This design was run with modified .lib files in place of the original ASAP7 PDK's. Gate delays, capacitances and power were changed (see the excerpt below), so these are not the results of the original ASAP7. The PDK's .lef, .gds and wire RC files are unchanged.

**src/rtl/stream_mux_rr.sv**
```systemverilog
// rtl/stream_mux_rr.sv - N-channel registered stream mux with run-time selectable arbitration
module stream_mux_rr #(
  parameter int WIDTH = 8,
  parameter int N = 4,
  localparam int SW = $clog2(N)
) (
  input  logic                 clk,
  input  logic                 rst_n,
  input  logic [1:0]           mode,
  input  logic [SW-1:0]        sel,
  input  logic [N*WIDTH-1:0]   in_data,
  input  logic [N-1:0]         in_valid,
  output logic [N-1:0]         in_ready,
  output logic [WIDTH-1:0]     out_data,
  output logic [SW-1:0]        out_chan,
  output logic                 out_valid,
  input  logic                 out_ready
);

  localparam logic [1:0] MODE_SEL  = 2'd0;
  localparam logic [1:0] MODE_PRIO = 2'd1;
  localparam logic [1:0] MODE_RR   = 2'd2;

  logic [SW-1:0]    rr_ptr;
  logic             load;
  logic             hit;
  logic [SW-1:0]    g;
  logic             grant;
  logic [WIDTH-1:0] g_data;

  // The output register can take a new word when empty or being drained this cycle.
  assign load  = ~out_valid | out_ready;
  assign grant = rst_n & load & hit;

  // Pick the candidate channel under the current mode; hold mode never hits.
  always_comb begin : arbitrate
    int idx;
    hit = 1'b0;
    g   = '0;
    idx = 0;
    case (mode)
      MODE_SEL: begin
        // sel values at or beyond N match no channel and so never grant.
        for (int i = 0; i < N; i++) begin
          if (!hit && sel == SW'(i) && in_valid[i]) begin
            hit = 1'b1;
            g   = SW'(i);
          end
        end
      end
      MODE_PRIO: begin
        for (int i = 0; i < N; i++) begin
          if (!hit && in_valid[i]) begin
            hit = 1'b1;
            g   = SW'(i);
          end
        end
      end
      MODE_RR: begin
        // Scan starting at rr_ptr, wrapping N-1 back to 0.
        for (int k = 0; k < N; k++) begin
          idx = int'(rr_ptr) + k;
          if (idx >= N) idx = idx - N;
          if (!hit && in_valid[SW'(idx)]) begin
            hit = 1'b1;
            g   = SW'(idx);
          end
        end
      end
      default: begin
        hit = 1'b0;
      end
    endcase
  end

  // Decode the grant into a one-hot ready and select the winning word.
  always_comb begin
    in_ready = '0;
    g_data   = '0;
    for (int i = 0; i < N; i++) begin
      if (g == SW'(i)) g_data = in_data[i*WIDTH +: WIDTH];
      in_ready[i] = grant && (g == SW'(i));
    end
  end

  // Output register: load on grant, otherwise empty out once the consumer accepts.
  always_ff @(posedge clk or negedge rst_n) begin
    if (!rst_n) begin
      out_valid <= 1'b0;
      out_data  <= '0;
      out_chan  <= '0;
    end else if (grant) begin
      out_valid <= 1'b1;
      out_data  <= g_data;
      out_chan  <= g;
    end else if (out_ready) begin
      out_valid <= 1'b0;
    end
  end

  // Round-robin pointer advances past the winner only on round-robin grants.
  always_ff @(posedge clk or negedge rst_n) begin
    if (!rst_n) begin
      rr_ptr <= '0;
    end else if (grant && mode == MODE_RR) begin
      rr_ptr <= (g == SW'(N - 1)) ? '0 : g + 1'b1;
    end
  end

endmodule

```
**config.mk**
```make
export PLATFORM = asap7
export DESIGN_NAME = stream_mux_rr
export DESIGN_NICKNAME = d
export VERILOG_FILES = /design/src/rtl/stream_mux_rr.sv
export SDC_FILE = /design/constraint.sdc
export NUM_CORES = 1
export LEC_CHECK = 0
export BUFFER_PORTS_ARGS = -buffer_cell BUFx4_ASAP7_75t_R
export CAP_MARGIN = 20
export CORE_MARGIN = 1
export CORE_UTILIZATION = 35
export CORNER = WC
export CTS_CLUSTER_SIZE = 40
export DETAILED_ROUTE_END_ITERATION = 12
export GPL_TIMING_DRIVEN = 0
export SYNTH_ARGS = -nofsm -noshare
export SYNTH_HDL_FRONTEND = slang
export SYNTH_SLANG_ARGS = --single-unit
export WC_NLDM_LIB_FILES = /design/modified/asap7sc7p5t_AO_RVT_SS_nldm_211120.lib /design/modified/asap7sc7p5t_INVBUF_RVT_SS_nldm_220122.lib /design/modified/asap7sc7p5t_OA_RVT_SS_nldm_211120.lib /design/modified/asap7sc7p5t_SIMPLE_RVT_SS_nldm_211120.lib /design/modified/asap7sc7p5t_SEQ_RVT_SS_nldm_220123.lib
```
**constraint.sdc**
```tcl
# times in ps, capacitances in fF
create_clock -name clk -period 1476 [get_ports clk]
set_input_delay 147.6 -clock clk [delete_from_list [all_inputs] [get_ports clk]]
set_output_delay 147.6 -clock clk [all_outputs]
set_load 5 [all_outputs]
```
**asap7_excerpts/config.mk**
```make
# From asap7/config.mk (excerpt)
# The design's config.mk overrides what is set with ?=.
export DONT_USE_CELLS          = *x1p*_ASAP7* *xp*_ASAP7*
export DONT_USE_CELLS          += SDF* ICG*
export PLACE_DENSITY ?= 0.60
export MIN_ROUTING_LAYER       ?= M2
export MIN_CLK_ROUTING_LAYER   ?= M4
export MAX_ROUTING_LAYER       ?= M7
```
**asap7_excerpts/tech.lef**
```lef
# From asap7/lef/asap7_tech_1x_201209.lef (excerpt)
LAYER M2
  TYPE ROUTING ;
  DIRECTION HORIZONTAL ;
  WIDTH 0.018 ;
  PITCH 0.045 0.036 ;
END M2
LAYER M3
  TYPE ROUTING ;
  DIRECTION VERTICAL ;
  PITCH 0.036 ;
  WIDTH 0.018 ;
END M3
LAYER M4
  TYPE ROUTING ;
  DIRECTION HORIZONTAL ;
  PITCH 0.048 ;
  WIDTH 0.024 ;
END M4
LAYER M5
  TYPE ROUTING ;
  DIRECTION VERTICAL ;
  PITCH 0.048 ;
  WIDTH 0.024 ;
END M5
LAYER M6
  TYPE ROUTING ;
  DIRECTION HORIZONTAL ;
  PITCH 0.064 ;
  WIDTH 0.032 ;
END M6
LAYER M7
  TYPE ROUTING ;
  DIRECTION VERTICAL ;
  PITCH 0.064 ;
  WIDTH 0.032 ;
  TYPE ROUTING ;
  DIRECTION VERTICAL ;
END M7
# From asap7/lef/asap7sc7p5t_28_R_1x_220121a.lef (excerpt)
SITE asap7sc7p5t
  CLASS CORE ;
  SIZE 0.054 BY 0.270 ;
END asap7sc7p5t
```
**asap7_excerpts/setRC.tcl**
```tcl
# From asap7/setRC.tcl (excerpt)
# kohm/um and fF/um, for estimates until the routed wires are extracted.
set_layer_rc -layer M2 -resistance 4.62311E-02 -capacitance 1.84542E-01
set_layer_rc -layer M3 -resistance 3.63251E-02 -capacitance 1.53955E-01
set_layer_rc -layer M4 -resistance 2.03083E-02 -capacitance 1.89434E-01
set_layer_rc -layer M5 -resistance 1.93005E-02 -capacitance 1.71593E-01
set_layer_rc -layer M6 -resistance 1.18619E-02 -capacitance 1.76146E-01
set_layer_rc -layer M7 -resistance 1.25311E-02 -capacitance 1.47030E-01
set_wire_rc -signal -resistance 3.23151E-02 -capacitance 1.73323E-01
set_wire_rc -clock -resistance 5.13971E-02 -capacitance 1.44549E-01
```
**asap7_excerpts/modified/cells.lib**
```liberty
/* Modified .lib (not the original ASAP7 values) */
/* An excerpt, not the whole library; the values are the modified ones that the flow read. It holds,
   for a selection of cell families, the type with the most instances after synthesis of run 1. Some
   cells of the worst setup path after synthesis of run 1 are included. Delay tables are given for
   some arcs of that path, cut to the rows and columns near its slews and loads. Where several
   tables fit an arc's edges, the slowest sets its delay; tables that set no delay on this path are
   left out. The other tables are samples, cut to their first index points. Units and nominal
   conditions, the same in each file, are given once. Other cells, attributes and tables are
   omitted. */
/* /design/modified/asap7sc7p5t_AO_RVT_SS_nldm_211120.lib (modified) */
library (asap7sc7p5t_AO_RVT_SS_nldm_211120) {
  delay_model : table_lookup;
  capacitive_load_unit (1,ff);
  leakage_power_unit : "1pW";
  time_unit : "1ps";
  voltage_unit : "1V";
  input_threshold_pct_fall : 50;
  input_threshold_pct_rise : 50;
  nom_voltage : 0.63;
  output_threshold_pct_fall : 50;
  output_threshold_pct_rise : 50;
  slew_lower_threshold_pct_fall : 10;
  slew_lower_threshold_pct_rise : 10;
  slew_upper_threshold_pct_fall : 90;
  slew_upper_threshold_pct_rise : 90;
  lu_table_template (delay_template_7x7_x1) {
    variable_1 : input_net_transition;
    variable_2 : total_output_net_capacitance;
  }
  power_lut_template (power_template_7x7_x1) {
    variable_1 : input_transition_time;
    variable_2 : total_output_net_capacitance;
  }
  cell (AO21x1_ASAP7_75t_R) {
    area : 0.08748;
    leakage_power () {
      value : 2377.4;
    }
    pin (Y) {
      direction : output;
      function : "(A1 * A2) + (B)";
      internal_power () {
        related_pin : "B";
        when : "(!A1 * !A2)";
        rise_power (power_template_7x7_x1) {
          index_1 ("5, 10");
          index_2 ("0.72, 1.44, 2.88");
          values ( \
            "0.0817417, 0.0844232, 0.0864725", \
            "0.0793739, 0.0821592, 0.0844022" \
          );
        }
      }
    }
    pin (A1) {
      direction : input;
      capacitance : 0.555666;
      rise_capacitance : 0.555666;
      fall_capacitance : 0.547625;
    }
    pin (A2) {
      direction : input;
      capacitance : 0.570512;
      rise_capacitance : 0.570255;
      fall_capacitance : 0.570512;
    }
    pin (B) {
      direction : input;
      capacitance : 0.571472;
      rise_capacitance : 0.567368;
      fall_capacitance : 0.571472;
    }
  }
  cell (AO221x1_ASAP7_75t_R) {
    area : 0.1458;
    pin (Y) {
      direction : output;
      function : "(A1 * A2) + (B1 * B2) + (C)";
      timing () {
        related_pin : "B1";
        timing_sense : positive_unate;
        timing_type : combinational;
        when : "(A1 * !A2 * B2 * !C)";
        cell_fall (delay_template_7x7_x1) {
          index_1 ("5, 10, 20");
          index_2 ("0.72, 1.44");
          values ( \
            "52.1758, 59.1022", \
            "53.5365, 60.4556", \
            "56.3786, 63.3119" \
          );
        }
      }
    }
    pin (A1) {
      direction : input;
      capacitance : 0.472127;
      rise_capacitance : 0.469065;
      fall_capacitance : 0.472127;
    }
    pin (A2) {
      direction : input;
      capacitance : 0.437041;
      rise_capacitance : 0.43606;
      fall_capacitance : 0.437041;
    }
    pin (B1) {
      direction : input;
      capacitance : 0.522348;
      rise_capacitance : 0.522229;
      fall_capacitance : 0.522348;
    }
    pin (B2) {
      direction : input;
      capacitance : 0.487146;
      rise_capacitance : 0.487146;
      fall_capacitance : 0.482728;
    }
    pin (C) {
      direction : input;
      capacitance : 0.483727;
      rise_capacitance : 0.479201;
      fall_capacitance : 0.483727;
    }
  }
}
/* /design/modified/asap7sc7p5t_INVBUF_RVT_SS_nldm_220122.lib (modified) */
library (asap7sc7p5t_INVBUF_RVT_SS_nldm_211120) {
  lu_table_template (delay_template_7x7_x1) {
    variable_1 : input_net_transition;
    variable_2 : total_output_net_capacitance;
  }
  cell (BUFx2_ASAP7_75t_R) {
    area : 0.0729;
    leakage_power () {
      value : 4752.47;
    }
    pin (Y) {
      direction : output;
      function : "A";
    }
    pin (A) {
      direction : input;
      capacitance : 0.481175;
      rise_capacitance : 0.481175;
      fall_capacitance : 0.481056;
    }
  }
  cell (BUFx3_ASAP7_75t_R) {
    area : 0.08748;
    pin (Y) {
      direction : output;
      function : "A";
      timing () {
        related_pin : "A";
        timing_sense : positive_unate;
        timing_type : combinational;
        cell_fall (delay_template_7x7_x1) {
          index_1 ("5, 10, 20");
          index_2 ("2.88, 5.76");
          values ( \
            "22.5505, 27.0813", \
            "23.8548, 28.367", \
            "26.781, 31.3043" \
          );
        }
      }
    }
    pin (A) {
      direction : input;
      capacitance : 0.558322;
      rise_capacitance : 0.558273;
      fall_capacitance : 0.558322;
    }
  }
  cell (INVx1_ASAP7_75t_R) {
    area : 0.04374;
    leakage_power () {
      value : 1796.18;
    }
    pin (Y) {
      direction : output;
      function : "!A";
      timing () {
        related_pin : "A";
        timing_sense : negative_unate;
        timing_type : combinational;
        cell_rise (delay_template_7x7_x1) {
          index_1 ("5, 10");
          index_2 ("0.72, 1.44, 2.88");
          values ( \
            "7.15394, 10.5288, 17.1927", \
            "8.42796, 11.8261, 18.4976" \
          );
        }
      }
    }
    pin (A) {
      direction : input;
      capacitance : 0.677156;
      rise_capacitance : 0.677156;
      fall_capacitance : 0.676391;
    }
  }
}
/* /design/modified/asap7sc7p5t_OA_RVT_SS_nldm_211120.lib (modified) */
library (asap7sc7p5t_OA_RVT_SS_nldm_211120) {
  lu_table_template (delay_template_7x7_x1) {
    variable_1 : input_net_transition;
    variable_2 : total_output_net_capacitance;
  }
  cell (OA21x2_ASAP7_75t_R) {
    area : 0.10206;
    leakage_power () {
      value : 3319.25;
    }
    pin (Y) {
      direction : output;
      function : "(A1 * B) + (A2 * B)";
      timing () {
        related_pin : "A1";
        timing_sense : positive_unate;
        timing_type : combinational;
        cell_rise (delay_template_7x7_x1) {
          index_1 ("5, 10, 20");
          index_2 ("1.44, 2.88");
          values ( \
            "22.9499, 27.3596", \
            "24.1136, 28.5293", \
            "26.7373, 31.132" \
          );
        }
      }
    }
    pin (A1) {
      direction : input;
      capacitance : 0.513005;
      rise_capacitance : 0.508331;
      fall_capacitance : 0.513005;
    }
    pin (A2) {
      direction : input;
      capacitance : 0.542924;
      rise_capacitance : 0.542924;
      fall_capacitance : 0.542145;
    }
    pin (B) {
      direction : input;
      capacitance : 0.531608;
      rise_capacitance : 0.531608;
      fall_capacitance : 0.525547;
    }
  }
}
/* /design/modified/asap7sc7p5t_SIMPLE_RVT_SS_nldm_211120.lib (modified) */
library (asap7sc7p5t_SIMPLE_RVT_SS_nldm_211120) {
  lu_table_template (delay_template_7x7_x1) {
    variable_1 : input_net_transition;
    variable_2 : total_output_net_capacitance;
  }
  power_lut_template (power_template_7x7_x1) {
    variable_1 : input_transition_time;
    variable_2 : total_output_net_capacitance;
  }
  cell (AND2x2_ASAP7_75t_R) {
    area : 0.08748;
    leakage_power () {
      value : 3071.51;
    }
    pin (Y) {
      direction : output;
      function : "(A * B)";
      internal_power () {
        related_pin : "B";
        rise_power (power_template_7x7_x1) {
          index_1 ("5, 10");
          index_2 ("1.44, 2.88, 5.76");
          values ( \
            "0.211049, 0.220245, 0.228412", \
            "0.208468, 0.217054, 0.225445" \
          );
        }
      }
    }
    pin (A) {
      direction : input;
      capacitance : 0.581745;
      rise_capacitance : 0.581745;
      fall_capacitance : 0.5683;
    }
    pin (B) {
      direction : input;
      capacitance : 0.637504;
      rise_capacitance : 0.636854;
      fall_capacitance : 0.637504;
    }
  }
  cell (AND3x1_ASAP7_75t_R) {
    area : 0.08748;
    pin (Y) {
      direction : output;
      function : "(A * B * C)";
      timing () {
        related_pin : "A";
        timing_sense : positive_unate;
        timing_type : combinational;
        cell_rise (delay_template_7x7_x1) {
          index_1 ("160, 320");
          index_2 ("1.44, 2.88, 5.76, 11.52");
          values ( \
            "54.1878, 62.4472, 77.1833, 105.991", \
            "69.2471, 77.5621, 92.4639, 121.343" \
          );
        }
      }
    }
    pin (A) {
      direction : input;
      capacitance : 0.713268;
      rise_capacitance : 0.71116;
      fall_capacitance : 0.713268;
    }
    pin (B) {
      direction : input;
      capacitance : 0.664473;
      rise_capacitance : 0.664473;
      fall_capacitance : 0.652579;
    }
    pin (C) {
      direction : input;
      capacitance : 0.663446;
      rise_capacitance : 0.663446;
      fall_capacitance : 0.649254;
    }
  }
  cell (NAND2x1_ASAP7_75t_R) {
    area : 0.08748;
    leakage_power () {
      value : 2570.15;
    }
    pin (Y) {
      direction : output;
      function : "(!A) + (!B)";
      timing () {
        related_pin : "A";
        timing_sense : negative_unate;
        timing_type : combinational;
        cell_rise (delay_template_7x7_x1) {
          index_1 ("5, 10");
          index_2 ("0.72, 1.44");
          values ( \
            "16.3039, 21.4736", \
            "18.0948, 23.3089" \
          );
        }
      }
    }
    pin (A) {
      direction : input;
      capacitance : 0.952646;
      rise_capacitance : 0.952646;
      fall_capacitance : 0.919193;
    }
    pin (B) {
      direction : input;
      capacitance : 0.952177;
      rise_capacitance : 0.952083;
      fall_capacitance : 0.952177;
    }
  }
  cell (NOR2x1_ASAP7_75t_R) {
    area : 0.08748;
    leakage_power () {
      value : 2718.59;
    }
    pin (Y) {
      direction : output;
      function : "(!A * !B)";
      timing () {
        related_pin : "A";
        timing_sense : negative_unate;
        timing_type : combinational;
        cell_rise (delay_template_7x7_x1) {
          index_1 ("5, 10, 20");
          index_2 ("0.72, 1.44, 2.88");
          values ( \
            "12.2713, 16.3634, 24.4583", \
            "13.7076, 17.83, 25.9582", \
            "16.1939, 20.3472, 28.5248" \
          );
        }
      }
    }
    pin (A) {
      direction : input;
      capacitance : 0.846185;
      rise_capacitance : 0.821783;
      fall_capacitance : 0.846185;
    }
    pin (B) {
      direction : input;
      capacitance : 0.860089;
      rise_capacitance : 0.860089;
      fall_capacitance : 0.858538;
    }
  }
  cell (OR2x2_ASAP7_75t_R) {
    area : 0.08748;
    pin (Y) {
      direction : output;
      function : "(A) + (B)";
      timing () {
        related_pin : "B";
        timing_sense : positive_unate;
        timing_type : combinational;
        cell_fall (delay_template_7x7_x1) {
          index_1 ("10, 20, 40");
          index_2 ("1.44, 2.88");
          values ( \
            "33.4537, 38.3101", \
            "36.0793, 40.9472", \
            "41.8837, 46.7131" \
          );
        }
      }
    }
    pin (A) {
      direction : input;
      capacitance : 0.496686;
      rise_capacitance : 0.487875;
      fall_capacitance : 0.496686;
    }
    pin (B) {
      direction : input;
      capacitance : 0.511162;
      rise_capacitance : 0.511162;
      fall_capacitance : 0.510106;
    }
  }
  cell (OR4x1_ASAP7_75t_R) {
    area : 0.10206;
    leakage_power () {
      value : 2045.24;
    }
    pin (Y) {
      direction : output;
      function : "(A) + (B) + (C) + (D)";
    }
    pin (A) {
      direction : input;
      capacitance : 0.581687;
      rise_capacitance : 0.581687;
      fall_capacitance : 0.578729;
    }
    pin (B) {
      direction : input;
      capacitance : 0.535374;
      rise_capacitance : 0.528655;
      fall_capacitance : 0.535374;
    }
    pin (C) {
      direction : input;
      capacitance : 0.531146;
      rise_capacitance : 0.522844;
      fall_capacitance : 0.531146;
    }
    pin (D) {
      direction : input;
      capacitance : 0.551193;
      rise_capacitance : 0.541056;
      fall_capacitance : 0.551193;
    }
  }
  cell (TIEHIx1_ASAP7_75t_R) {
    area : 0.04374;
    leakage_power () {
      value : 1.35422;
    }
    pin (H) {
      direction : output;
      function : "1";
    }
  }
  cell (XOR2x2_ASAP7_75t_R) {
    area : 0.16038;
    leakage_power () {
      value : 6089.33;
    }
    pin (Y) {
      direction : output;
      function : "(A * !B) + (!A * B)";
      timing () {
        related_pin : "A";
        timing_sense : positive_unate;
        timing_type : combinational;
        when : "!B";
        cell_rise (delay_template_7x7_x1) {
          index_1 ("5, 10");
          index_2 ("1.44, 2.88");
          values ( \
            "23.6495, 28.0208", \
            "24.6923, 29.0542" \
          );
        }
      }
    }
    pin (A) {
      direction : input;
      capacitance : 0.737112;
      rise_capacitance : 0.681651;
      fall_capacitance : 0.737112;
    }
    pin (B) {
      direction : input;
      capacitance : 0.784006;
      rise_capacitance : 0.784006;
      fall_capacitance : 0.777042;
    }
  }
}
/* /design/modified/asap7sc7p5t_SEQ_RVT_SS_nldm_220123.lib (modified) */
library (asap7sc7p5t_SEQ_RVT_SS_nldm_220123) {
  lu_table_template (delay_template_7x7) {
    variable_1 : input_net_transition;
    variable_2 : total_output_net_capacitance;
  }
  power_lut_template (passive_power_template_7x1) {
    variable_1 : input_transition_time;
  }
  cell (DFFASRHQNx1_ASAP7_75t_R) {
    area : 0.37908;
    leakage_power () {
      value : 5926.5;
    }
    pin (QN) {
      direction : output;
      function : "IQN";
      timing () {
        related_pin : "CLK";
        timing_sense : non_unate;
        timing_type : rising_edge;
        cell_rise (delay_template_7x7) {
          index_1 ("5, 10");
          index_2 ("0.72, 1.44, 2.88");
          values ( \
            "104.067, 115.288, 133.894", \
            "106.609, 117.85, 136.451" \
          );
        }
      }
    }
    pin (CLK) {
      direction : input;
      capacitance : 0.407943;
      rise_capacitance : 0.407943;
      fall_capacitance : 0.407392;
      internal_power () {
        when : "(!D * !RESETN * !SETN * !QN)";
        rise_power (passive_power_template_7x1) {
          index_1 ("5, 10");
          values ( \
            "0.246231, 0.244407" \
          );
        }
      }
    }
    pin (D) {
      direction : input;
      capacitance : 0.496142;
      rise_capacitance : 0.496142;
      fall_capacitance : 0.490391;
    }
    pin (RESETN) {
      direction : input;
      capacitance : 0.661783;
      rise_capacitance : 0.661783;
      fall_capacitance : 0.659002;
    }
    pin (SETN) {
      direction : input;
      capacitance : 0.964825;
      rise_capacitance : 0.964825;
      fall_capacitance : 0.964346;
    }
    ff (IQN,IQNN) {
      clear : "!SETN";
      clocked_on : "CLK";
      next_state : "!D";
      preset : "!RESETN";
    }
  }
}
```
(results with the modified .lib)
# Word level (Yosys, flattened, before mapping)
# Cells that the tools add are included.
[totals]
reg_bits = 13
inputBits = 43
out_inout_bits = 15
word_cells = 123
[classes]
n_addsub = 8
order_cmp = 8
n_eq_ne = 8
n_mux = 60
bitwise_logic = 4
reduce_logical = 31
[ops]
columns = ["op", "n"]
rows = [
  ["2-bit two-way mux", 17],
  ["1-bit two-way mux", 33],
  ["8-bit two-way mux", 4],
  ["1-bit logical AND", 18],
  ["2-bit by 4-bit less-than comparator with 1-bit output (second input constant)", 4],
  ["2-bit equality test (second input constant)", 5],
  ["3-bit >= comparator (second input constant)", 3],
  ["1-bit zero test", 9],
  ["1-bit binary-select mux with 2-bit select", 4],
  ["2-bit by 1-bit subtractor with 2-bit output (second input constant)", 4],
  ["2-bit by 2-bit adder with 3-bit output (second input constant)", 2],
  ["2-bit by 1-bit equality test with 1-bit output (second input constant)", 3],
  ["2-bit zero test", 3],
  ["2-bit case mux with 3 select lines", 1],
  ["2-bit by 1-bit adder with 3-bit output (second input constant)", 1],
  ["2-bit by 3-bit >= comparator with 1-bit output (second input constant)", 1],
  ["1-bit case mux with 3 select lines", 1],
  ["2-bit by 1-bit adder with 2-bit output (second input constant)", 1],
  ["1-bit AND", 2],
  ["2-bit nonzero test", 1],
  ["1-bit NOT", 1],
  ["1-bit OR", 1],
]

# Longest topological paths before layout
# Gate-level depths: netlist of run 1.
[depth]
word_depth = 25
mapped_depth = 9
depth_no_buf = 7

# Least setup slack after synthesis of run 1
# OpenSTA, ideal clock, no wires.
[synth_timing]
path_kind = "input -> output"
start = "input in_valid[1]"
end = "output in_ready[2]"
arrival_ps = 522.0
t_required_ps = 1328.4
path_slack_ps = 806.4
path_stages = 7
path_buffers = 1
cell_sequence = "BUFx3 > OR2x2 > AO22x1 > AO221x1 > AOI221x1 > AND3x1 > AND2x2"
[synth_via]
elab_chain_len = 19
word_cells_on_any_way = 62
classes_between = "eq/ne: 1; mux: 41; bitwise: 1; reduce/logical: 19"
[synth_rtl]
columns = ["element", "line", "rtl"]
rows = [
  ["from (decl)", "12", "input logic [N-1:0] in_valid,"],
  ["1-bit binary-select mux with 2-bit select", "64", "if (!hit && in_valid[SW'(idx)]) begin"],
  ["1-bit two-way mux (not written as such) (2 in a row)", "64", ""],
  ["1-bit two-way mux", "64", ""],
  ["1-bit two-way mux", "41", "case (mode)"],
  ["1-bit zero test", "64", ""],
  ["1-bit logical AND", "64", ""],
  ["1-bit two-way mux", "64", ""],
  ["1-bit two-way mux", "41", ""],
  ["(+2 left out)", "--", ""],
  ["1-bit two-way mux", "64", ""],
  ["1-bit two-way mux", "41", ""],
  ["1-bit zero test", "64", ""],
  ["1-bit logical AND", "64", ""],
  ["2-bit two-way mux or 1-bit two-way mux (tied branches)", "64", ""],
  ["2-bit case mux with 3 select lines or 1-bit case mux with 3 select lines (tied branches)", "41", ""],
  ["2-bit equality test or 1-bit AND (tied branches)", "82, 33", ""],
  ["1-bit logical AND *", "82", "in_ready[i] = grant && (g == SW'(i));"],
  ["to (decl)", "13", "output logic [N-1:0] in_ready,"],
]
# Mark *: on every way between the ends. The rest lies on a longest branch, timed or not. The select of a mux whose other input is x is not followed.

# Worst setup path in the final report of run 1
[layout_timing]
start = "register rr_ptr[1]"
end = "output in_ready[3]"
[layout_via]
elab_chain_len = 22
word_cells_on_any_way = 53
classes_between = "add/sub: 7; order compare: 4; eq/ne: 1; mux: 33; bitwise: 1; reduce/logical: 7"
[layout_rtl]
columns = ["element", "line", "rtl"]
rows = [
  ["from (decl)", "24", "logic [SW-1:0] rr_ptr;"],
  ["from (signal assigned)", "106", "rr_ptr <= (g == SW'(N - 1)) ? '0 : g + 1'b1;"],
  ["2-bit by 3-bit >= comparator with 1-bit output or 2-bit by 1-bit subtractor with 2-bit output (tied branches)", "63", "if (idx >= N) idx = idx - N;"],
  ["2-bit two-way mux", "63", ""],
  ["2-bit two-way mux", "41", ""],
  ["1-bit binary-select mux with 2-bit select", "64", ""],
  ["1-bit two-way mux (not written as such) (2 in a row)", "64", ""],
  ["1-bit two-way mux", "64", ""],
  ["1-bit two-way mux", "41", ""],
  ["1-bit zero test", "64", ""],
  ["(+5 left out)", "--", ""],
  ["1-bit two-way mux", "64", ""],
  ["1-bit two-way mux", "41", ""],
  ["1-bit zero test", "64", ""],
  ["1-bit logical AND", "64", ""],
  ["2-bit two-way mux or 1-bit two-way mux (tied branches)", "64", ""],
  ["2-bit case mux with 3 select lines or 1-bit case mux with 3 select lines (tied branches)", "41", ""],
  ["2-bit equality test or 1-bit AND (tied branches)", "82, 33", ""],
  ["1-bit logical AND *", "82", ""],
]
# Marks and branches as above.

# Use of the excerpt's cells after synthesis of run 1
[synth_cells_by_type]
columns = ["cell", "n", "total_area_um2"]
rows = [
  ["AND2x2", 30, 2.624],
  ["INVx1", 21, 0.919],
  ["DFFASRHQNx1", 13, 4.928],
  ["AO21x1", 13, 1.137],
  ["AO221x1", 10, 1.458],
  ["OA21x2", 10, 1.021],
  ["NOR2x1", 6, 0.525],
  ["AND3x1", 4, 0.350],
  ["NAND2x1", 4, 0.350],
  ["OR4x1", 3, 0.306],
  ["BUFx2", 3, 0.219],
  ["XOR2x2", 1, 0.160],
  ["BUFx3", 1, 0.087],
  ["OR2x2", 1, 0.087],
  ["TIEHIx1", 1, 0.044],
  ["types not in the excerpt (8)", 17, 2.216],
  ["all cells", 138, 16.432],
]

# Slew, load and delay along the worst setup path after synthesis of run 1
# OpenSTA, ideal clock, no wires.
[synth_launch]
path_kind = "input -> output"
input_arrival_ps = 147.6
[synth_path_arcs]
columns = ["cell", "pins", "edge_in_out", "input_slew_ps", "fanout", "load_fF", "cell_delay_ps"]
rows = [
  ["BUFx3", "A to Y", "fall to fall", 0.0, 9, 4.96, 24.5],
  ["OR2x2", "B to Y", "fall to fall", 19.1, 1, 0.43, 32.4],
  ["AO22x1", "B2 to Y", "fall to fall", 11.7, 1, 0.52, 46.3],
  ["AO221x1", "B1 to Y", "fall to fall", 20.0, 1, 0.84, 57.5],
  ["AOI221x1", "A2 to Y", "fall to rise", 25.7, 10, 6.55, 102.7],
  ["AND3x1", "A to Y", "rise to rise", 188.9, 6, 3.66, 69.2],
  ["AND2x2", "B to Y", "rise to rise", 48.7, 1, 5.00, 41.7],
]
[synth_path_end]
arrival_ps = 522.0
t_required_ps = 1328.4
path_slack_ps = 806.4

(results with the modified .lib)
==> results of run 1 <==
[cell usage after synthesis, types with 2 or more instances]
cell type / n / area share
BUFx2: 3 / 0.013
OA211x2: 2 / 0.014
AO221x1: 10 / 0.089
AO21x1: 13 / 0.069
OA21x2: 10 / 0.062
NAND2x1: 4 / 0.021
NOR2x1: 6 / 0.032
AND2x2: 30 / 0.16
INVx1: 21 / 0.056
AO22x1: 2 / 0.016
OR4x1: 3 / 0.019
DFFASRHQNx1: 13 / 0.30
OR3x1: 2 / 0.011
AOI21x1: 2 / 0.014
OA22x2: 6 / 0.053
AND3x1: 4 / 0.021
[logic make-up (layout without fill, tap and decap cells)]
kind of cell,count (synthesis),after routing,synth area share
AOI/OAI and AO/OA,47,47,0.337
xor gates and xnor gates,1,1,0.00976
buffers and inverters,26,85,0.0816
DFF,13,13,0.300
other,1,13,0.00266
and+or+nand+nor,50,50,0.269
[stage by stage]
step	cells	power, mW	area [µm²]	util
2_1_floorplan	150	0.0335	17.0	-
3_3_place_gp	255	0.0422	24.0	0.523
3_5_place_dp	255	0.0423	24.0	0.523
4_1_cts	259	0.0472	24.3	0.530
5_1_grt	259	0.0485	24.3	0.530
6_report	259	0.0470	24.3	0.530
[per-layer routing]
metal  wire length [µm]  vias up
M7                    0        -
M6                    0        0
M5                   36        0
M4                   43       34
M3                  192      114
M2                  150      817
M1                    -      606
[layout make-up]
type,count,area share
clock buffer,4,0.0120
timing repair buffer,55,0.231
inverter,21,0.0378
tap,50,0.0600
multi-input combinational,98,0.416
sequential,13,0.203
tie,13,0.0234
buffer,5,0.0174
[critical path, cell delays in order (launching register included)]
cell	delay [ps]
DFFASRHQNx1	158
INVx1	28
AO22x1	57
AO221x1	60
AOI221x1	127
NOR2x1	82
AND2x2	39
BUFx4	37
[power by group]
part	leakage [nW]	switching [mW]	total [mW]	internal, mW
registers	47.4	0.00137	0.0142	0.0128
logic	463	0.0117	0.0279	0.0157
clock network	9.50	0.00248	0.00492	0.00242
total	520	0.0155	0.0470	0.0309
[worst paths after layout]
kind                                   from           to  slack [ps]  cells after the start
worst max-delay path              rr_ptr[1]  in_ready[3]         691                      7
worst min-delay path                  rst_n  out_chan[0]          80                      1
worst max register to register    rr_ptr[1]    rr_ptr[1]         847                      7
worst min register to register  out_data[5]  out_data[5]         115                      2
max in group asynchronous             rst_n  out_data[1]        1374                      1
min in group clk                out_data[5]  out_data[5]         115                      2
[sequential cells by signal (all words and copies together) (netlist names)]
signal	count
rr_ptr	2
out_chan	2
out_data	8
out_valid	1
[placed cells by master, fill, tap and decap left out, types with 2 or more instances in the layout]
cell type,count
AND2x2,30
INVx1,21
OA22x2,6
TIEHIx1,13
AO221x1,10
AOI21x1,2
OA21x2,10
BUFx2,7
OR3x1,2
AND3x1,4
NAND2x1,4
AO22x1,2
OA211x2,2
NOR2x1,6
BUFx4,55
OR4x1,3
DFFASRHQNx1,13
AO21x1,13
==> results.tsv, run 1 <==
metric	value	unit
status	complete, no violations	
GR Layer Usage M3	0.131	
H-tree depth	1	
Rel. slew slack	0.215	
grt M2 use	0.147	
CTS tree	built	
RSZ-0062 raised after global routing	false	
Pre-Repair DR Iteration Count	4	
GR peak layer	M2	
VDD IR max	342	µV
drt wl/cell	1.63	µm
clock latency on the worst-skew pair	48	ps
Core ar.	45.9	µm²
area of the multi-input gates	10.1	µm²
initial core utilization	0.358	
Synth Flop Type	DFFASRHQNx1	
Final Cycle Share	0.532	
post-route ant nets	0	
Hold-fix buffers, CTS	0	
fin nets	253	
IO Count	58	
vias in the first global route	1605	
Synth warnings	1	
final setup vio count	0	
HP Class	in2async	
Final Wtd Congestion	0.504	
DP HPWL	348	µm
Avg Synthesized Cell Area	0.119	µm²
fin. max-slew vios	0	
critical path arrival	637	ps
CTS resizes	0	
antenna cells	0	
GR Overflow Total	0	
Worst Clk Skew	3.97	ps
Data required, critical path	1328	ps
Syn Std Cell Area	16.4	µm²
clk sinks	13	
share of cells above drive strength 1	0.545	
first-pass GRT wire length	685	µm
setup TNS	0	ps
crit path capture type	primary output	
Crit Path Category	reg2out	
drc violations	0	
GRT Util Overall	0.0692	
worst-margin pin slew	251	ps
M4 Track Usage GR	0.0208	
area of the die	78.3	µm²
port buffer count	55	
Pleak	520	nW
sequential share of the synthesized area	0.300	
crit-path max FO	10	
clock root buffer	BUFx2	
max-cap viol count	0	
fillers	254	
pwr dens	1930	nW/µm²
fmax	1.27	GHz
type of origin of the critical path	flip-flop	
largest net degree at the start of global routing	16	
Tmin final	785	ps
fin worst setup slack	691	ps
Detailed Route WL	423	µm
num rows	25	
Num CTS Buffers	3	
Reg clk slew, reported paths	29	ps
final hold slack	80.2	ps
Vias per Instance	6.07	
Final Hold Viols	0	
ys async rst share	1.00	
Setup Buffers After CTS	0	
Distinct cells, synth	23	
Die H	8.85	µm
DIE WIDTH	8.85	µm
DP Worst Slack	729	ps
#FFs+latches synth	13	
register area	4.93	µm²
Area Growth Syn to Fin	48.0	%
Clock Tree Buf Depth	2	
Initial DRC Count	24	
Synth Instances	138	
total number of vias	1571	
Power figures use the tool's default switching activity.
==> run 2, diff against run 1 <==
==> constraint.sdc (replaced) <==
# times in ps, capacitances in fF
create_clock -name clk -period 645 [get_ports clk]
set_input_delay 64.5 -clock clk [delete_from_list [all_inputs] [get_ports clk]]
set_output_delay 64.5 -clock clk [all_outputs]
set_load 5 [all_outputs]
(results with the modified .lib)
==> results.tsv, run 2 (same netlist as run 1, synthesis figures left out) <==
metric	value	unit	change
status	complete, no violations		
antenna cells	0		unchanged
vias in the first global route	1620		+0.93%
Detailed Route WL	423	µm	unchanged
drc violations	0		unchanged
fmax	1.68	GHz	
drt wl/cell	1.61	µm	-1.5%
Top Registers	out_data x8, out_chan x2, rr_ptr x2		
clk sinks	13		unchanged
wl on M2	157	µm	+4.7%
Die H	8.85	µm	unchanged
post-route ant nets	0		unchanged
crit path capture type	primary output		
commonest non-fill, non-tap cells in the layout	BUFx4, AND2x2, INVx1		
critical path arrival	531	ps	-106 ps
crit-path max FO	6		-4
Final Wtd Congestion	0.504		unchanged
port buffer count	55		unchanged
Data required, critical path	581	ps	-748 ps
Pre-Repair DR Iteration Count	3		-1
GR Overflow Total	0		unchanged
GRT Util Overall	0.0695		+0.000281
Final Cycle Share	0.923		
H-tree depth	1		unchanged
DP HPWL	348	µm	unchanged
Final Hold Viols	0		unchanged
HP Class	in2async		
first-pass GRT wire length	690	µm	+0.73%
clock root buffer	BUFx2		
CP max stage cell	DFFASRHQNx1		
Pleak	534	nW	+2.7%
area of the die	78.3	µm²	unchanged
Worst path max stage delay	158	ps	about the same
Num CTS Buffers	3		unchanged
Core Util, Final	0.537		+0.00730
Core ar.	45.9	µm²	unchanged
fin nets	257		+1.6%
CTS tree	built		
num rows	25		unchanged
crit-path cells	INVx1, AO22x1, AO221x1, AOI221x1, BUFx3, AND3x1, AND2x2, BUFx4		
Rel. slew slack	0.656		+0.441
RSZ-0062 raised after global routing	false		
Worst Clk Skew	4.40	ps	+0.434 ps
fin. max-slew vios	0		unchanged
Reg clk slew, reported paths	30	ps	about the same
max reg flops	8		unchanged
total number of vias	1570		-0.064%
Tmin final	596	ps	
post-placement cell count	255		unchanged
area of the multi-input gates	10.1	µm²	unchanged
initial core utilization	0.358		unchanged
commonest non-fill, non-tap cell in the layout	BUFx4		
max-cap viol count	0		unchanged
VDD IR max	782	µV	+130%
register area	4.93	µm²	unchanged
largest net degree at the start of global routing	16		unchanged
worst-margin pin slew	110	ps	-141 ps
type of origin of the critical path	flip-flop		
final hold slack	14.3	ps	-65.9 ps
Worst R2R Setup Slack	105	ps	-742 ps
M4 Wirelength	37	µm	-14%
Largest Register	out_data		
M3 wire length	192	µm	unchanged
Initial DRC Count	26		+8.3%
Clock Tree Buf Depth	2		unchanged
DIE WIDTH	8.85	µm	unchanged
Area Growth Syn to Fin	50.0	%	
Crit Path Category	reg2out		
final setup vio count	0		unchanged
pwr dens	4370	nW/µm²	+130%
share of cells above drive strength 1	0.554		+0.00854
CTS resizes	0		unchanged
fin cells	263		+1.5%
setup TNS	0	ps	unchanged
clock latency on the worst-skew pair	48	ps	about the same
fillers	253		-0.39%
IO Count	58		unchanged
Vias per Instance	5.97		-1.6%
-- run 2: what timing repair did --
item	in CTS	in global routing
setup endpoints to repair	4	0
endpoints found under the hold margin	13	0
hold buffers	1	0
setup buffers	3	0
-- run 2: cell type report --
| type | count | area share |
|---|---|---|
| buffer | 5 | 0.0171 |
| clock buffer | 4 | 0.0118 |
| inverter | 21 | 0.0373 |
| multi-input combinational | 98 | 0.410 |
| sequential | 13 | 0.200 |
| tap | 50 | 0.0591 |
| tie | 13 | 0.0231 |
| timing repair buffer | 59 | 0.241 |
-- run 2: where the power goes --
group	switching, mW	internal [mW]
Sequential	0.00313	0.0292
Clock	0.00579	0.00555
Combinational	0.0269	0.0367
Total	0.0358	0.0715
-- run 2: final timing paths --
path,from,endpoint,depth (start not counted)
min in group clk,out_ready,out_valid,3
max in group asynchronous,rst_n,out_valid,2
hold reg to reg,out_data[3],out_data[3],2
setup / recovery,rr_ptr[1],in_ready[2],8
setup reg to reg,rr_ptr[1],out_data[6],8
hold / removal,rst_n,out_data[7],2
-- run 2: per-layer routing --
layer / up-vias / GRT usage / part of all wire
M5: 0 / 0.0391 / 0.083
M2: 817 / 0.147 / 0.37
M4: 34 / 0.0208 / 0.087
M3: 105 / 0.133 / 0.45
M7: - / 0 / 0
M1: 614 / - / -
M6: 0 / 0 / 0
-- run 2: worst max-delay path, delay by kind of cell, from the launching register on --
family | cells | cell delay, ps
DFF | 1 | 158
AOI/OAI and AO/OA | 3 | 148
buffers and inverters | 3 | 93
and+or+nand+nor | 2 | 81
-- run 2: per-stage QoR --
step | worst slack, ps | cell area [µm²] | total power, mW
floorplan | 80.6 | 17.0 | 0.0762
global placement | 16.1 | 24.0 | 0.0958
detailed placement | 12.0 | 24.0 | 0.0962
CTS | 52.4 | 24.7 | 0.108
global route | 29.2 | 24.7 | 0.111
finish | 49.4 | 24.7 | 0.108
==> run 3, diff against run 2 <==
==> constraint.sdc (replaced) <==
# times in ps, capacitances in fF
create_clock -name clk -period 645 [get_ports clk]
set_input_delay 129 -clock clk [delete_from_list [all_inputs] [get_ports clk]]
set_output_delay 129 -clock clk [all_outputs]
set_load 5 [all_outputs]
(results with the modified .lib)
==> results.tsv, run 3 (same netlist as run 1, synthesis figures left out) <==
metric	value	unit	change
setup TNS	0	ps	unchanged
commonest non-fill, non-tap cell in the layout	BUFx4		
share of cells above drive strength 1	0.554		unchanged
pwr dens	4390	nW/µm²	+0.47%
fin. max-slew vios	0		unchanged
Comb power frac	0.602		+0.008
Final Cycle Share	0.968		+0.0445
Hold-fix buffers, CTS	0		-1
Area Growth Syn to Fin	50.1	%	about the same
Pleak	536	nW	+0.36%
drt wl/cell	1.60	µm	-0.47%
critical path arrival	495	ps	-36 ps
Top Registers	out_data x8, out_chan x2, rr_ptr x2		
crit path capture type	primary output		
max reg flops	8		unchanged
VDD IR max	784	µV	+0.20%
CTS resizes	0		unchanged
port buffer count	55		unchanged
H-tree depth	1		unchanged
clock latency on the worst-skew pair	48	ps	about the same
register area	4.93	µm²	unchanged
num rows	25		unchanged
type of origin of the critical path	flip-flop		
total number of vias	1570		unchanged
R2R depth	8		unchanged
area of the multi-input gates	10.1	µm²	unchanged
Die H	8.85	µm	unchanged
final hold slack	61.7	ps	+47.5 ps
Crit Path Category	reg2out		
max-cap viol count	0		unchanged
Rel. slew slack	0.703		+0.0472
Reg clk slew, reported paths	29	ps	about the same
DIE WIDTH	8.85	µm	unchanged
DP HPWL	348	µm	unchanged
Clock Tree Buf Depth	2		unchanged
final setup vio count	0		unchanged
drc violations	0		unchanged
GR Overflow Total	0		unchanged
Int Pwr	72.0	µW	+0.77%
clk sinks	13		unchanged
Tmin final	624	ps	+28.7 ps
commonest non-fill, non-tap cells in the layout	BUFx4, AND2x2, INVx1		
fmax	1.60	GHz	-4.6%
Seq pwr share	0.295		-0.005
vias in the first global route	1623		+0.19%
worst-margin pin slew	95.1	ps	-15.1 ps
crit-path max FO	6		unchanged
first-pass GRT wire length	694	µm	+0.58%
Worst Clk Skew	4.13	ps	-0.270 ps
Num CTS Buffers	3		unchanged
Initial DRC Count	34		+31%
Core ar.	45.9	µm²	unchanged
post-placement cell count	255		unchanged
Final Hold Viols	0		unchanged
Psw	35.8	µW	about the same
status	complete, no violations		
wl on M2	151	µm	-3.8%
IO Count	58		unchanged
fin cells	263		unchanged
Pre-Repair DR Iteration Count	2		-1
clock root buffer	BUFx2		
Clock power frac	0.104		about the same
area of the die	78.3	µm²	unchanged
antenna cells	0		unchanged
Final Wtd Congestion	0.504		unchanged
M3 wire length	190	µm	-1.0%
Detailed Route WL	421	µm	-0.47%
CTS tree	built		
sw frac	0.330		-0.00161
Data required, critical path	516	ps	-65 ps
M4 Wirelength	43	µm	+16%
largest net degree at the start of global routing	16		unchanged
GRT Util Overall	0.0699		+0.000375
initial core utilization	0.358		unchanged
post-route ant nets	0		unchanged
fillers	251		-0.79%
HP Class	in2async		
Setup Buffers After CTS	4		+1
Vias per Instance	5.97		unchanged
RSZ-0062 raised after global routing	false		
fin nets	257		unchanged
Largest Register	out_data		
==> run 3: area by class of cell <==
| cell class | instances | area share |
|---|---|---|
| tie | 13 | 0.0230 |
| timing repair buffer | 59 | 0.242 |
| tap | 50 | 0.0591 |
| multi-input combinational | 98 | 0.410 |
| inverter | 21 | 0.0372 |
| sequential | 13 | 0.200 |
| buffer | 5 | 0.0171 |
| clock buffer | 4 | 0.0118 |
==> run 3: stage by stage <==
stage / power, mW / utilization / instance area (µm²) / setup WS, ps
floorplan: 0.0762 / - / 17.0 / 12.6
finish: 0.108 / 0.537 / 24.7 / 20.7
global route: 0.112 / 0.537 / 24.7 / 1.76
global placement: 0.0958 / 0.523 / 24.0 / -58.6
detailed placement: 0.0962 / 0.523 / 24.0 / -64.8
CTS: 0.109 / 0.537 / 24.7 / 24.0
==> run 3: worst paths after layout <==
kind	from	end	slack, ps
max in group asynchronous	rst_n	out_data[1]	562
worst max-delay path	rr_ptr[1]	in_ready[0]	21
worst min register to register	out_data[3]	out_data[3]	115
worst max register to register	rr_ptr[1]	out_data[6]	141
min in group clk	out_data[3]	out_data[3]	115
worst min-delay path	rst_n	out_chan[1]	62
==> run 3: critical path, stage by stage (launching register included) <==
cell         delay (ps)
DFFASRHQNx1         140
INVx1                26
AO22x1               47
AO221x1              53
AOI221x1             37
BUFx3                36
BUFx3                26
AND2x2               25
AND2x2               21
BUFx4                36
==> run 3: metal layers <==
| layer | GRT usage | vias to the layer above | share of wire |
|---|---|---|---|
| M1 | - | 614 | - |
| M2 | 0.147 | 810 | 0.36 |
| M3 | 0.133 | 112 | 0.45 |
| M4 | 0.0218 | 34 | 0.10 |
| M5 | 0.0402 | 0 | 0.083 |
| M6 | 0 | 0 | 0 |
| M7 | 0 | - | 0 |
==> run 3: power by group through the flow <==
stage	Combinational [mW]	Sequential, mW	Clock (mW)
floorplan	0.0437	0.0325	0
global placement	0.0630	0.0328	0
detailed placement	0.0634	0.0328	0
CTS	0.0656	0.0319	0.0115
global route	0.0677	0.0322	0.0121
finish	0.0652	0.0319	0.0112
